==> src/rtl/wb_master_port.sv <==
`timescale 1ns/1ps
`default_nettype none
// ============================================================================
// Module   : wb_master_port
// Brief    : Wishbone B4 classic initiator; one outstanding transfer, bus
//            timeout, valid/ready command and response ports.
// Revision : 1.0 - initial release
// ============================================================================
module wb_master_port #(
    parameter int ADR_WIDTH      = 20,
    parameter int DAT_WIDTH      = 32,
    parameter int SEL_WIDTH      = DAT_WIDTH / 8,
    parameter int TIMEOUT_CYCLES = 255
) (
    input  logic                 clk_i,
    input  logic                 rst_i,
    // command port
    input  logic                 cmd_valid_i,
    output logic                 cmd_ready_o,
    input  logic                 cmd_we_i,
    input  logic [ADR_WIDTH-1:0] cmd_adr_i,
    input  logic [DAT_WIDTH-1:0] cmd_dat_i,
    input  logic [SEL_WIDTH-1:0] cmd_sel_i,
    // response port
    output logic                 rsp_valid_o,
    input  logic                 rsp_ready_i,
    output logic [DAT_WIDTH-1:0] rsp_dat_o,
    output logic                 rsp_err_o,
    output logic                 rsp_timeout_o,
    // wishbone initiator
    output logic                 cyc_o,
    output logic                 stb_o,
    output logic                 we_o,
    output logic [ADR_WIDTH-1:0] adr_o,
    output logic [DAT_WIDTH-1:0] dat_o,
    output logic [SEL_WIDTH-1:0] sel_o,
    input  logic [DAT_WIDTH-1:0] dat_i,
    input  logic                 ack_i,
    input  logic                 err_i
);

    typedef enum logic [1:0] {
        S_IDLE = 2'd0,
        S_BUS  = 2'd1,
        S_RESP = 2'd2
    } state_t;

    localparam int c_cnt_w = (TIMEOUT_CYCLES < 2) ? 1 : $clog2(TIMEOUT_CYCLES + 1);
    localparam logic [c_cnt_w-1:0] c_cnt_last =
        c_cnt_w'((TIMEOUT_CYCLES == 0) ? 0 : TIMEOUT_CYCLES - 1);
    localparam logic [c_cnt_w-1:0] c_cnt_max  = '1;
    localparam bit                 c_tmo_en   = (TIMEOUT_CYCLES != 0);

    state_t               r_state,       w_state_nxt;
    logic                 r_cyc,         w_cyc_nxt;
    logic                 r_we,          w_we_nxt;
    logic [ADR_WIDTH-1:0] r_adr,         w_adr_nxt;
    logic [DAT_WIDTH-1:0] r_dat,         w_dat_nxt;
    logic [SEL_WIDTH-1:0] r_sel,         w_sel_nxt;
    logic [DAT_WIDTH-1:0] r_rsp_dat,     w_rsp_dat_nxt;
    logic                 r_rsp_err,     w_rsp_err_nxt;
    logic                 r_rsp_tmo,     w_rsp_tmo_nxt;
    logic [c_cnt_w-1:0]   r_cnt,         w_cnt_nxt;

    always_ff @(posedge clk_i) begin
        if (rst_i) begin
            r_state   <= S_IDLE;
            r_cyc     <= 1'b0;
            r_we      <= 1'b0;
            r_adr     <= '0;
            r_dat     <= '0;
            r_sel     <= '0;
            r_rsp_dat <= '0;
            r_rsp_err <= 1'b0;
            r_rsp_tmo <= 1'b0;
            r_cnt     <= '0;
        end else begin
            r_state   <= w_state_nxt;
            r_cyc     <= w_cyc_nxt;
            r_we      <= w_we_nxt;
            r_adr     <= w_adr_nxt;
            r_dat     <= w_dat_nxt;
            r_sel     <= w_sel_nxt;
            r_rsp_dat <= w_rsp_dat_nxt;
            r_rsp_err <= w_rsp_err_nxt;
            r_rsp_tmo <= w_rsp_tmo_nxt;
            r_cnt     <= w_cnt_nxt;
        end
    end

    always_comb begin
        w_state_nxt   = r_state;
        w_cyc_nxt     = r_cyc;
        w_we_nxt      = r_we;
        w_adr_nxt     = r_adr;
        w_dat_nxt     = r_dat;
        w_sel_nxt     = r_sel;
        w_rsp_dat_nxt = r_rsp_dat;
        w_rsp_err_nxt = r_rsp_err;
        w_rsp_tmo_nxt = r_rsp_tmo;
        w_cnt_nxt     = r_cnt;

        case (r_state)
            S_IDLE: begin
                if (cmd_valid_i) begin
                    w_we_nxt    = cmd_we_i;
                    w_adr_nxt   = cmd_adr_i;
                    w_dat_nxt   = cmd_dat_i;
                    w_sel_nxt   = cmd_sel_i;
                    w_cyc_nxt   = 1'b1;
                    w_cnt_nxt   = '0;
                    w_state_nxt = S_BUS;
                end
            end

            S_BUS: begin
                // err has priority over a simultaneous ack
                if (err_i) begin
                    w_rsp_dat_nxt = '0;
                    w_rsp_err_nxt = 1'b1;
                    w_rsp_tmo_nxt = 1'b0;
                    w_cyc_nxt     = 1'b0;
                    w_state_nxt   = S_RESP;
                end else if (ack_i) begin
                    w_rsp_dat_nxt = r_we ? '0 : dat_i;
                    w_rsp_err_nxt = 1'b0;
                    w_rsp_tmo_nxt = 1'b0;
                    w_cyc_nxt     = 1'b0;
                    w_state_nxt   = S_RESP;
                end else if (c_tmo_en && (r_cnt == c_cnt_last)) begin
                    w_rsp_dat_nxt = '0;
                    w_rsp_err_nxt = 1'b1;
                    w_rsp_tmo_nxt = 1'b1;
                    w_cyc_nxt     = 1'b0;
                    w_state_nxt   = S_RESP;
                end else if (r_cnt != c_cnt_max) begin
                    w_cnt_nxt = r_cnt + 1'b1;
                end
            end

            S_RESP: begin
                if (rsp_ready_i) begin
                    w_state_nxt = S_IDLE;
                end
            end

            default: begin
                w_cyc_nxt   = 1'b0;
                w_state_nxt = S_IDLE;
            end
        endcase
    end

    // stb tracks cyc: classic single transfers never idle inside a cycle
    assign cyc_o         = r_cyc;
    assign stb_o         = r_cyc;
    assign we_o          = r_we;
    assign adr_o         = r_adr;
    assign dat_o         = r_dat;
    assign sel_o         = r_sel;
    assign cmd_ready_o   = (r_state == S_IDLE);
    assign rsp_valid_o   = (r_state == S_RESP);
    assign rsp_dat_o     = r_rsp_dat;
    assign rsp_err_o     = r_rsp_err;
    assign rsp_timeout_o = r_rsp_tmo;

endmodule
`default_nettype wire

==> config.mk <==
export PLATFORM = ihp-sg13g2
export DESIGN_NAME = wb_master_port
export DESIGN_NICKNAME = d
export VERILOG_FILES = /design/src/rtl/wb_master_port.sv
export SDC_FILE = /design/constraint.sdc
export NUM_CORES = 1
export LEC_CHECK = 0
export ABC_AREA = 1
export BUFFER_PORTS_ARGS = -buffer_cell sg13g2_buf_4
export CAP_MARGIN = 20
export CORE_UTILIZATION = 32
export CTS_BUF_LIST = sg13g2_buf_16
export CTS_CLUSTER_DIAMETER = 120
export CTS_CLUSTER_SIZE = 8
export DETAILED_ROUTE_END_ITERATION = 10
export GPL_TIMING_DRIVEN = 0
export MAX_ROUTING_LAYER = Metal4
export PLACE_DENSITY = 0.59
export SLEW_MARGIN = 20
export SYNTH_ARGS = -nofsm -noshare
export SYNTH_HDL_FRONTEND = slang
export SYNTH_SLANG_ARGS = --single-unit
export TNS_END_PERCENT = 1
==> constraint.sdc <==
create_clock -name clk_i -period 1.35 [get_ports clk_i]
set_clock_uncertainty 0.05 [all_clocks]
set_input_delay 0.27 -clock clk_i [delete_from_list [all_inputs] [get_ports clk_i]]
set_output_delay 0.27 -clock clk_i [all_outputs]
set_load 0.01 [all_outputs]
==> flow_summary.toml, run 1 <==
[grt]
grt_usage = 0.102
gr-total-overflow = 0
grt_max_degree = 17
antenna_found_initial = 0
grt_pass1_wl_um = 32500
grt_pass1_vias = 4668

[critical_path]
worstPathMaxFanout = 8
crit_buf_inv = 6
path_class = "reg2reg"
reg2regPathDepth = 9
crit_path_start_kind = "register"
critical_path_depth = 9
path_cells = "nor2_2 > nand2_1 > buf_2 > buf_4 > buf_2 > buf_4 > buf_2 > buf_4 > a21oi_1"
crit_required_ps = 1390
r2r_end = "dat_o[21]$_SDFFE_PP0P_"
max_stage_delay_ps = 220
r2r_start = "r_state[0]$_SDFFE_PP0P_"
endpoint_kind = "register"
cp_slowest_cell = "dfrbpq_1"
cp_top_family = "buffers and inverters"
reg2reg_slack_ps = 120
worstPathArrival_ps = 1270

[outcome]
violations = "fanout limit"
status = "finished with violations"

[synthesis]
synth_area_per_cell_um2 = 15.5
ys_ff_latch = 102
synth_top_area_cell = "dfrbpq_1"
synth.area.top_cells = "dfrbpq_1, nand2_1, a21oi_1"
ys_types = 18
netlist.area_leader.share = 0.583
ys.warnings.count = 1
synthesis.instances = 553
yosysSeqAreaShare = 0.583
syn_area_um2 = 8570

[detailed_routing]
vias = 4357
drt_wl_total_um = 21600
vias_per_cell = 4.80
dr.pass1.iters = 4
topRoutingLayerUsed = "Metal4"
drc = 0
wl_metal3_um = 10400
antenna_left = 0
wl_metal2_um = 11100
dr.first_iter.drc_count = 98
wl_metal4_um = 191
wl_per_cell_um = 23.8

[sta]
tns_ps = 0
max_freq_ghz = 0.813
min_period_ps = 1230
whs_ps = 208
fin_crit_sh = 0.912
tightest_slew_ps = 233
rsz0062_at_grt = "false"
hold_viol_final = 0
report.final.slew_viol_count = 0
fin_ws_ps = 119
drv_fanout = 1
relSlewSlack = 0.907
setup_viol = 0

[worst_hold_path]
hold_end = "adr_o[18]$_SDFFE_PP0P_"
hp-start = "cmd_adr_i[18]"
hp-class = "in2reg"
min_path_cells = 3

[die]
die_x_um = 199
io_pins = 190
tap_cells = 0
std_cell_rows = 42
die-area_um2 = 39500
fp.coreArea_um2 = 25900
initial_core_util = 0.331
die_h_um = 199

[layout]
finalNonFillerCells = 908
area_growth_syn_to_layout_pct = 54.2
nets = 995
fin_util = 0.510
layout-drive-gt1-share = 0.271
nFillCells = 1533
diodes = 0

[flow_run]
max_cap_viol_count = 0

[placed_design]
dp_cells = 878
dpl_worst_slack_ps = -316
hpwl_um = 18200
port_buffers = 188
gp_congestion = 0.725

[power_and_ir_drop]
power.density_nw_per_um2 = 617
peakVddDrop_mv = 9.69
cellLeakagePower_nw = 879

[clock_network]
root_buffer = "buf_16"
numClockSinks = 102
cts_tree = "built"
insertion_delay_ps = 220
cts_hold_buf = 0
numCtsBuffers = 17
clk_pin_slew_worst_paths_ps = 30
clk_path_buf_depth = 2
htreeDepth = 4
==> repair_timing <==
item	4_1_cts	5_1_grt
setup buffers	1	2
gates resized for setup	8	13
endpoints found under the hold margin	0	0
pin swaps	0	1
endpoints found under the setup margin	66	62
==> area by class of cell <==
type	instances	area, um2	area share
Buffer	37	341	0.0258
Clock buffer	17	771	0.0583
Clock inverter	10	54.4	0.00412
Inverter	70	388	0.0294
Multi-Input combinational cell	343	2850	0.216
Sequential cell	102	5000	0.378
Tie cell	102	740	0.0560
Timing Repair Buffer	227	3080	0.233
==> cell usage after synthesis (all sizes together) <==
master	count
tiehi	1
a21o	2
nand3b	1
nand3	34
dfrbpq	102
nand2b	7
nor2	76
buf	37
inv	70
a21oi	70
o21ai	58
nand2	94
nor2b	1
==> worst max path at each step <==
stage / startpoint / to / slack [ps]
finish: r_state[0]$_SDFFE_PP0P_ / dat_o[21]$_SDFFE_PP0P_ / 120
global route: r_state[0]$_SDFFE_PP0P_ / adr_o[13]$_SDFFE_PP0P_ / 1
CTS: r_cnt[3]$_SDFFE_PP0P_ / rsp_dat_o[14]$_SDFFE_PP0P_ / 10
detailed placement: rst_i / dat_o[0]$_SDFFE_PP0P_ / -320
global placement: err_i / rsp_dat_o[10]$_SDFFE_PP0P_ / 30
floorplan: err_i / rsp_dat_o[10]$_SDFFE_PP0P_ / 360
==> worst reg2reg max path, stage by stage, from the launching register on <==
cell      delay, ps
dfrbpq_1        220
nor2_2           60
nand2_1          40
buf_2           100
buf_4           130
buf_2           100
buf_4           110
buf_2           110
buf_4           120
a21oi_1          70
==> per-stage QoR <==
stage,power (mW),instance area (um2)
final,8.16,13200
after global routing,8.45,13200
after CTS,8.22,13200
after detailed placement,5.45,12300
after global placement,5.39,12000
after floorplan,4.85,9310
==> flip-flops by register name, indices dropped and copies added, names as in the netlist, 2 cells and up <==
| name | cells |
|---|---|
| adr_o | 20 |
| r_state | 2 |
| r_cnt | 8 |
| dat_o | 32 |
| sel_o | 4 |
| rsp_dat_o | 32 |
==> cells by family (layout without fill, tap and decap cells) <==
| logic type | count (synthesis) | after routing | share of synthesized area |
|---|---|---|---|
| other | 1 | 102 | 0.000846 |
| DFF | 102 | 102 | 0.583 |
| and+or+nand+nor | 213 | 213 | 0.193 |
| AOI/OAI and AO/OA | 130 | 130 | 0.138 |
| buffers and inverters | 107 | 361 | 0.0848 |
==> power by group <==
group	switching, mW	internal [mW]
sequential	0.0842	4.37
clock	0.896	1.84
combinational	0.463	0.506
total	1.44	6.72
==> routing by layer <==
layer   global-route usage  up-vias
Metal5                   -        -
Metal4                   0        0
Metal3               0.127       34
Metal2               0.173     1888
Metal1                   -     2435
==> cell usage in the layout (no fill, tap or decap) <==
cell type	netlist	final
a21o_1	2	2
a21oi_1	70	70
buf_1	21	47
buf_16	0	17
buf_2	13	19
buf_4	0	194
buf_8	3	4
dfrbpq_1	102	102
inv_1	69	78
inv_2	0	1
inv_4	1	1
nand2_1	88	88
nand2_2	6	6
nand2b_1	7	7
nand3_1	34	34
nand3b_1	1	1
nor2_1	75	73
nor2_2	1	3
nor2b_2	1	1
o21ai_1	58	58
tiehi	1	102
Note: power is estimated with default switching activity, not from simulation.
==> inputs of run 2 (changes only) <==
--- a/config.mk
+++ b/config.mk
@@ -16,6 +16,7 @@
 export GPL_TIMING_DRIVEN = 0
 export MAX_ROUTING_LAYER = Metal4
 export PLACE_DENSITY = 0.59
+export SETUP_SLACK_MARGIN = 0.2
 export SLEW_MARGIN = 20
 export SYNTH_ARGS = -nofsm -noshare
 export SYNTH_HDL_FRONTEND = slang
==> run 2 against run 1 <==
  * The run still ends with fanout limit unresolved
  * Maximum frequency rose by 10%
  * Combinational power increased by 5%
  * Sequential cell count did not move
  * Largest cell class unchanged
==> flow_summary.toml, run 2 (same netlist as run 1, synthesis figures left out) <==
[clock_network]
root_buffer = "buf_16"
htreeDepth = 4
cts_tree = "built"
numCtsBuffers = 17
numClockSinks = 102
clk_pin_slew_worst_paths_ps = 30
clk_path_buf_depth = 2
insertion_delay_ps = 220

[layout]
diodes = 0
nFillCells = 1503
final_common_cell = "buf_4"
area_growth_syn_to_layout_pct = 57.4
fin_util = 0.521
layout_common_cells = "buf_4, tiehi, dfrbpq_1"
final_area_um2 = 13500
nets = 1004
layout-drive-gt1-share = 0.303

[sta]
rsz0062_at_grt = "true"
hold_viol_final = 0
relSlewSlack = 0.911
drv_fanout = 1
min_period_ps = 1110
fin_crit_sh = 0.825
setup_viol = 0
max_freq_ghz = 0.897
report.final.slew_viol_count = 0
tightest_slew_ps = 222

[critical_path]
reg2reg_slack_ps = 240
r2r_start = "r_cnt[3]$_SDFFE_PP0P_"
path_class = "reg2reg"
crit_start = "r_cnt[3]$_SDFFE_PP0P_"
crit_path_start_kind = "register"
cp-endpoint = "rsp_dat_o[14]$_SDFFE_PP0P_"
endpoint_kind = "register"
worstPathArrival_ps = 1160
worstPathMaxFanout = 8
crit_required_ps = 1400
r2r_end = "rsp_dat_o[14]$_SDFFE_PP0P_"
reg2regPathDepth = 10

[detailed_routing]
wl_per_cell_um = 23.8
dr.pass1.iters = 4
vias = 4417
vias_per_cell = 4.82
wl_metal3_um = 10400
antenna_left = 0
wl_metal2_um = 11300
wl_metal4_um = 110
drt_wl_total_um = 21800
drc = 0
dr.first_iter.drc_count = 107

[power_and_ir_drop]
p_int_mw = 6.76
clockPowerShare = 0.333
power_frac_seq = 0.542
p_sw_frac = 0.177
cellLeakagePower_nw = 871
p_comb_frac = 0.124
peakVddDrop_mv = 6.95
power.density_nw_per_um2 = 608
p_sw_mw = 1.46

[grt]
grt_max_degree = 17
gr-total-overflow = 0
grt_pass1_wl_um = 32500
grt_pass1_vias = 4687
antenna_found_initial = 0
grt_usage = 0.102

[die]
std_cell_rows = 42
initial_core_util = 0.331
die_x_um = 199
tap_cells = 0
fp.coreArea_um2 = 25900
die_h_um = 199
die-area_um2 = 39500
io_pins = 190

[outcome]
violations = "fanout limit"
status = "finished with violations"

[placed_design]
dpl_cell_area_um2 = 12300
hpwl_um = 18200
gp_congestion = 0.725
port_buffers = 188

[worst_hold_path]
hp-class = "in2reg"
min_path_cells = 2

[flow_run]
max_cap_viol_count = 0
run 2: cell count changes in the layout (fill, tap and decap cells not counted), sizes merged:
cell and change:
buf +9
run 2: through the flow:
step / total power [mW] / hold slack, ps / setup slack, ps / TNS, ps / cells
6_report: 8.21 / 187 / 236 / 0 / 917
5_1_grt: 8.50 / 184 / 156 / 0 / 917
4_1_cts: 8.24 / 186 / 153 / 0 / 911
3_5_place_dp: 5.45 / 233 / -316 / -12830 / 878
3_3_place_gp: 5.39 / 229 / 28.4 / 0 / 842
2_1_floorplan: 4.85 / 225 / 362 / 0 / 654
run 2: worst max-delay path: stages (launching register included):
cell and delay, ps:
dfrbpq_2 190, nand2_1 70, nor2b_2 60, nand3_1 120, nand2_2 80, buf_8 90
buf_2 90, buf_8 80, nand3_1 70, nand2_1 50, nor2_2 40
run 2: cell type report:
cell class	instances	area, um2	area share
sequential	102	5010	0.371
multi-input combinational	343	2870	0.212
buffer	37	370	0.0274
tie	102	740	0.0548
timing repair buffer	236	3300	0.244
inverter	70	392	0.0290
clock inverter	10	54.4	0.00403
clock buffer	17	771	0.0571
run 2: how the worst min path moves through the flow:
stage | to | start | slack (ps)
finish | cyc_o$_SDFFE_PP0P_ | rst_i | 190
detailed placement | dat_o[15]$_SDFFE_PP0P_ | dat_o[15]$_SDFFE_PP0P_ | 230
CTS | sel_o[1]$_SDFFE_PP0P_ | cmd_sel_i[1] | 190
global placement | dat_o[3]$_SDFFE_PP0P_ | dat_o[3]$_SDFFE_PP0P_ | 230
global route | cyc_o$_SDFFE_PP0P_ | rst_i | 180
floorplan | r_cnt[3]$_SDFFE_PP0P_ | r_cnt[3]$_SDFFE_PP0P_ | 220
run 2: power groups by stage:
stage | Sequential, mW | Combinational, mW | Clock (mW)
after floorplan | 4.51 | 0.348 | 0
after global placement | 4.48 | 0.912 | 0
after detailed placement | 4.49 | 0.959 | 0
after CTS | 4.46 | 0.985 | 2.80
after global routing | 4.47 | 1.12 | 2.91
final | 4.46 | 1.02 | 2.74
run 2: timing repair:
action | 4_1_cts | 5_1_grt
cloned | 0 | 0
setup buffers | 6 | 6
hold buffers | 0 | 0
resized for setup | 25 | 47
pin swaps | 3 | 9
setup endpoints to repair | 99 | 83
run 2: metal layers:
| metal | vias to the layer above | part of all wire | global-route usage |
|---|---|---|---|
| Metal1 | 2452 | - | - |
| Metal2 | 1933 | 0.52 | 0.173 |
| Metal3 | 32 | 0.48 | 0.127 |
| Metal4 | 0 | 0.0050 | 0 |
| Metal5 | - | 0 | - |
==> inputs of run 3 (changes only) <==
--- a/config.mk
+++ b/config.mk
@@ -15,7 +15,7 @@
 export DETAILED_ROUTE_END_ITERATION = 10
 export GPL_TIMING_DRIVEN = 0
 export MAX_ROUTING_LAYER = Metal4
-export PLACE_DENSITY = 0.59
+export PLACE_DENSITY = 0.61
 export SETUP_SLACK_MARGIN = 0.2
 export SLEW_MARGIN = 20
 export SYNTH_ARGS = -nofsm -noshare
==> constraint.sdc (replaced) <==
create_clock -name clk_i -period 1.02 [get_ports clk_i]
set_clock_uncertainty 0.05 [all_clocks]
set_input_delay 0.204 -clock clk_i [delete_from_list [all_inputs] [get_ports clk_i]]
set_output_delay 0.204 -clock clk_i [all_outputs]
set_load 0.01 [all_outputs]
==> run 3 against run 2 <==
  * The run ends with fanout limit, setup timing unresolved
  * First-iteration DRC count down 7.5%
  * Global-route usage up 0.22 points
  * Critical endpoint is now rsp_dat_o[23]$_SDFFE_PP0P_
  * Maximum frequency up 2.3%
  * Power up 36%
  * Core utilization up 3.8 points
  * Count of clock-buffer cells in the layout unchanged
  * Worst setup slack worse by 300 ps
  * Non-clock buffer count up 5
  * Final cell count up 0.55%
  * Sequential cell count unchanged
  * Combinational power up 60%
  * Critical path depth unchanged
==> flow_summary.toml, run 3 (same netlist as run 1, synthesis figures left out) <==
[critical_path]
endpoint_kind = "register"
worstPathArrival_ps = 1140
path_class = "reg2reg"
worstPathMaxFanout = 8
crit_path_start_kind = "register"
crit_required_ps = 1070

[sta]
drv_fanout = 1
rsz0062_at_grt = "true"
max_freq_ghz = 0.918
setup_viol = 50
relSlewSlack = 0.909
fin_ws_ps = -69.3
tightest_slew_ps = 228
report.final.slew_viol_count = 0
fin_crit_sh = 1.07
hold_viol_final = 0
min_period_ps = 1090
whs_ps = 130
tns_ps = -1590

[detailed_routing]
vias_per_cell = 4.68
vias = 4315
dr.first_iter.drc_count = 99
wl_metal2_um = 11200
drc = 0
antenna_left = 0
wl_per_cell_um = 24.1
wl_metal3_um = 10900
drt_wl_total_um = 22200
dr.pass1.iters = 4
wl_metal4_um = 88

[power_and_ir_drop]
power.density_nw_per_um2 = 770
power_frac_seq = 0.529
p_int_mw = 9.15
peakVddDrop_mv = 7.64
clockPowerShare = 0.324
p_sw_frac = 0.178
p_sw_mw = 1.99
cellLeakagePower_nw = 831
p_comb_frac = 0.147

[layout]
area_growth_syn_to_layout_pct = 68.8
nets = 1009
layout-drive-gt1-share = 0.380
layout_common_cells = "buf_4, tiehi, dfrbpq_1"
diodes = 0
final_common_cell = "buf_4"

[die]
die_x_um = 199
io_pins = 190
std_cell_rows = 42
die_h_um = 199
fp.coreArea_um2 = 25900
tap_cells = 0
die-area_um2 = 39500
initial_core_util = 0.331

[outcome]
violations = "fanout limit, setup timing"
status = "finished with violations"

[clock_network]
cts_hold_buf = 0
numClockSinks = 102
clk_pin_slew_worst_paths_ps = 30
clk_path_buf_depth = 2
htreeDepth = 4
insertion_delay_ps = 210
cts_tree = "built"
numCtsBuffers = 17
root_buffer = "buf_16"

[grt]
grt_pass1_vias = 4623
grt_usage = 0.105
grt_max_degree = 17
gr-total-overflow = 0
antenna_found_initial = 0
grt_pass1_wl_um = 32900

[placed_design]
gp_congestion = 0.709
port_buffers = 188
hpwl_um = 18000

[worst_hold_path]
hp-class = "in2reg"

[flow_run]
max_cap_viol_count = 0
==> run 3: cell count changes in the layout (fill, tap and decap cells not counted), sizes merged <==
| cell | delta |
|---|---|
| buf | +5 |
==> run 3: cell type report <==
type / count / area (um2)
timing repair buffer: 241 / 3790
tie: 102 / 740
multi-input combinational: 343 / 3120
clock buffer: 17 / 771
inverter: 70 / 394
fill: 1470 / 11400
buffer: 37 / 591
clock inverter: 10 / 54.4
sequential: 102 / 5020
==> run 3: critical path: stages, from the launching register on <==
cell      delay (ps)
dfrbpq_2         200
nand2_2           50
nor2b_2           60
nand3_1          130
nand2_2           70
buf_8             90
buf_8             80
buf_16            70
nand3_1           70
nand2_1           60
nor2_2            40
==> run 3: power groups by stage <==
stage	clock (mW)	sequential, mW	combinational [mW]
2_1_floorplan	0	5.96	0.461
3_3_place_gp	0	5.93	1.22
3_5_place_dp	0	5.93	1.28
4_1_cts	3.69	5.90	1.59
5_1_grt	3.84	5.92	1.78
6_report	3.61	5.90	1.63
==> run 3: what timing repair did <==
item,in CTS,in global routing
resized for setup,151,40
setup buffers,15,2
setup endpoints to repair,106,106
cloned,0,0
pin swaps,42,27
==> run 3: metrics by stage <==
step           instance area (um2)   util  power (mW)  instances  worst slack, ps
3_3_place_gp                 12000  0.465        7.15        842             -290
4_1_cts                      14200  0.549        11.2        920            -59.2
3_5_place_dp                 12300  0.475        7.21        878             -593
2_1_floorplan                 9310      -        6.43        654             53.4
5_1_grt                      14500  0.559        11.5        922             -141
6_report                     14500  0.559        11.1        922            -69.3
==> run 3: final timing paths <==
path | from | endpoint | slack (ps) | cells past startpoint
min reg2reg | adr_o[3]$_SDFFE_PP0P_ | adr_o[3]$_SDFFE_PP0P_ | 240 | 2
max reg2reg | r_cnt[3]$_SDFFE_PP0P_ | rsp_dat_o[23]$_SDFFE_PP0P_ | -70 | 10
min | rst_i | rsp_timeout_o$_SDFFE_PP0P_ | 130 | 2
max | r_cnt[3]$_SDFFE_PP0P_ | rsp_dat_o[23]$_SDFFE_PP0P_ | -70 | 10
==> run 3: per-layer routing <==
layer | track usage | vias to the layer above | share of wire
Metal1 | - | 2469 | -
Metal5 | - | - | 0
Metal3 | 0.133 | 18 | 0.49
Metal4 | 0 | 0 | 0.0040
Metal2 | 0.173 | 1828 | 0.51
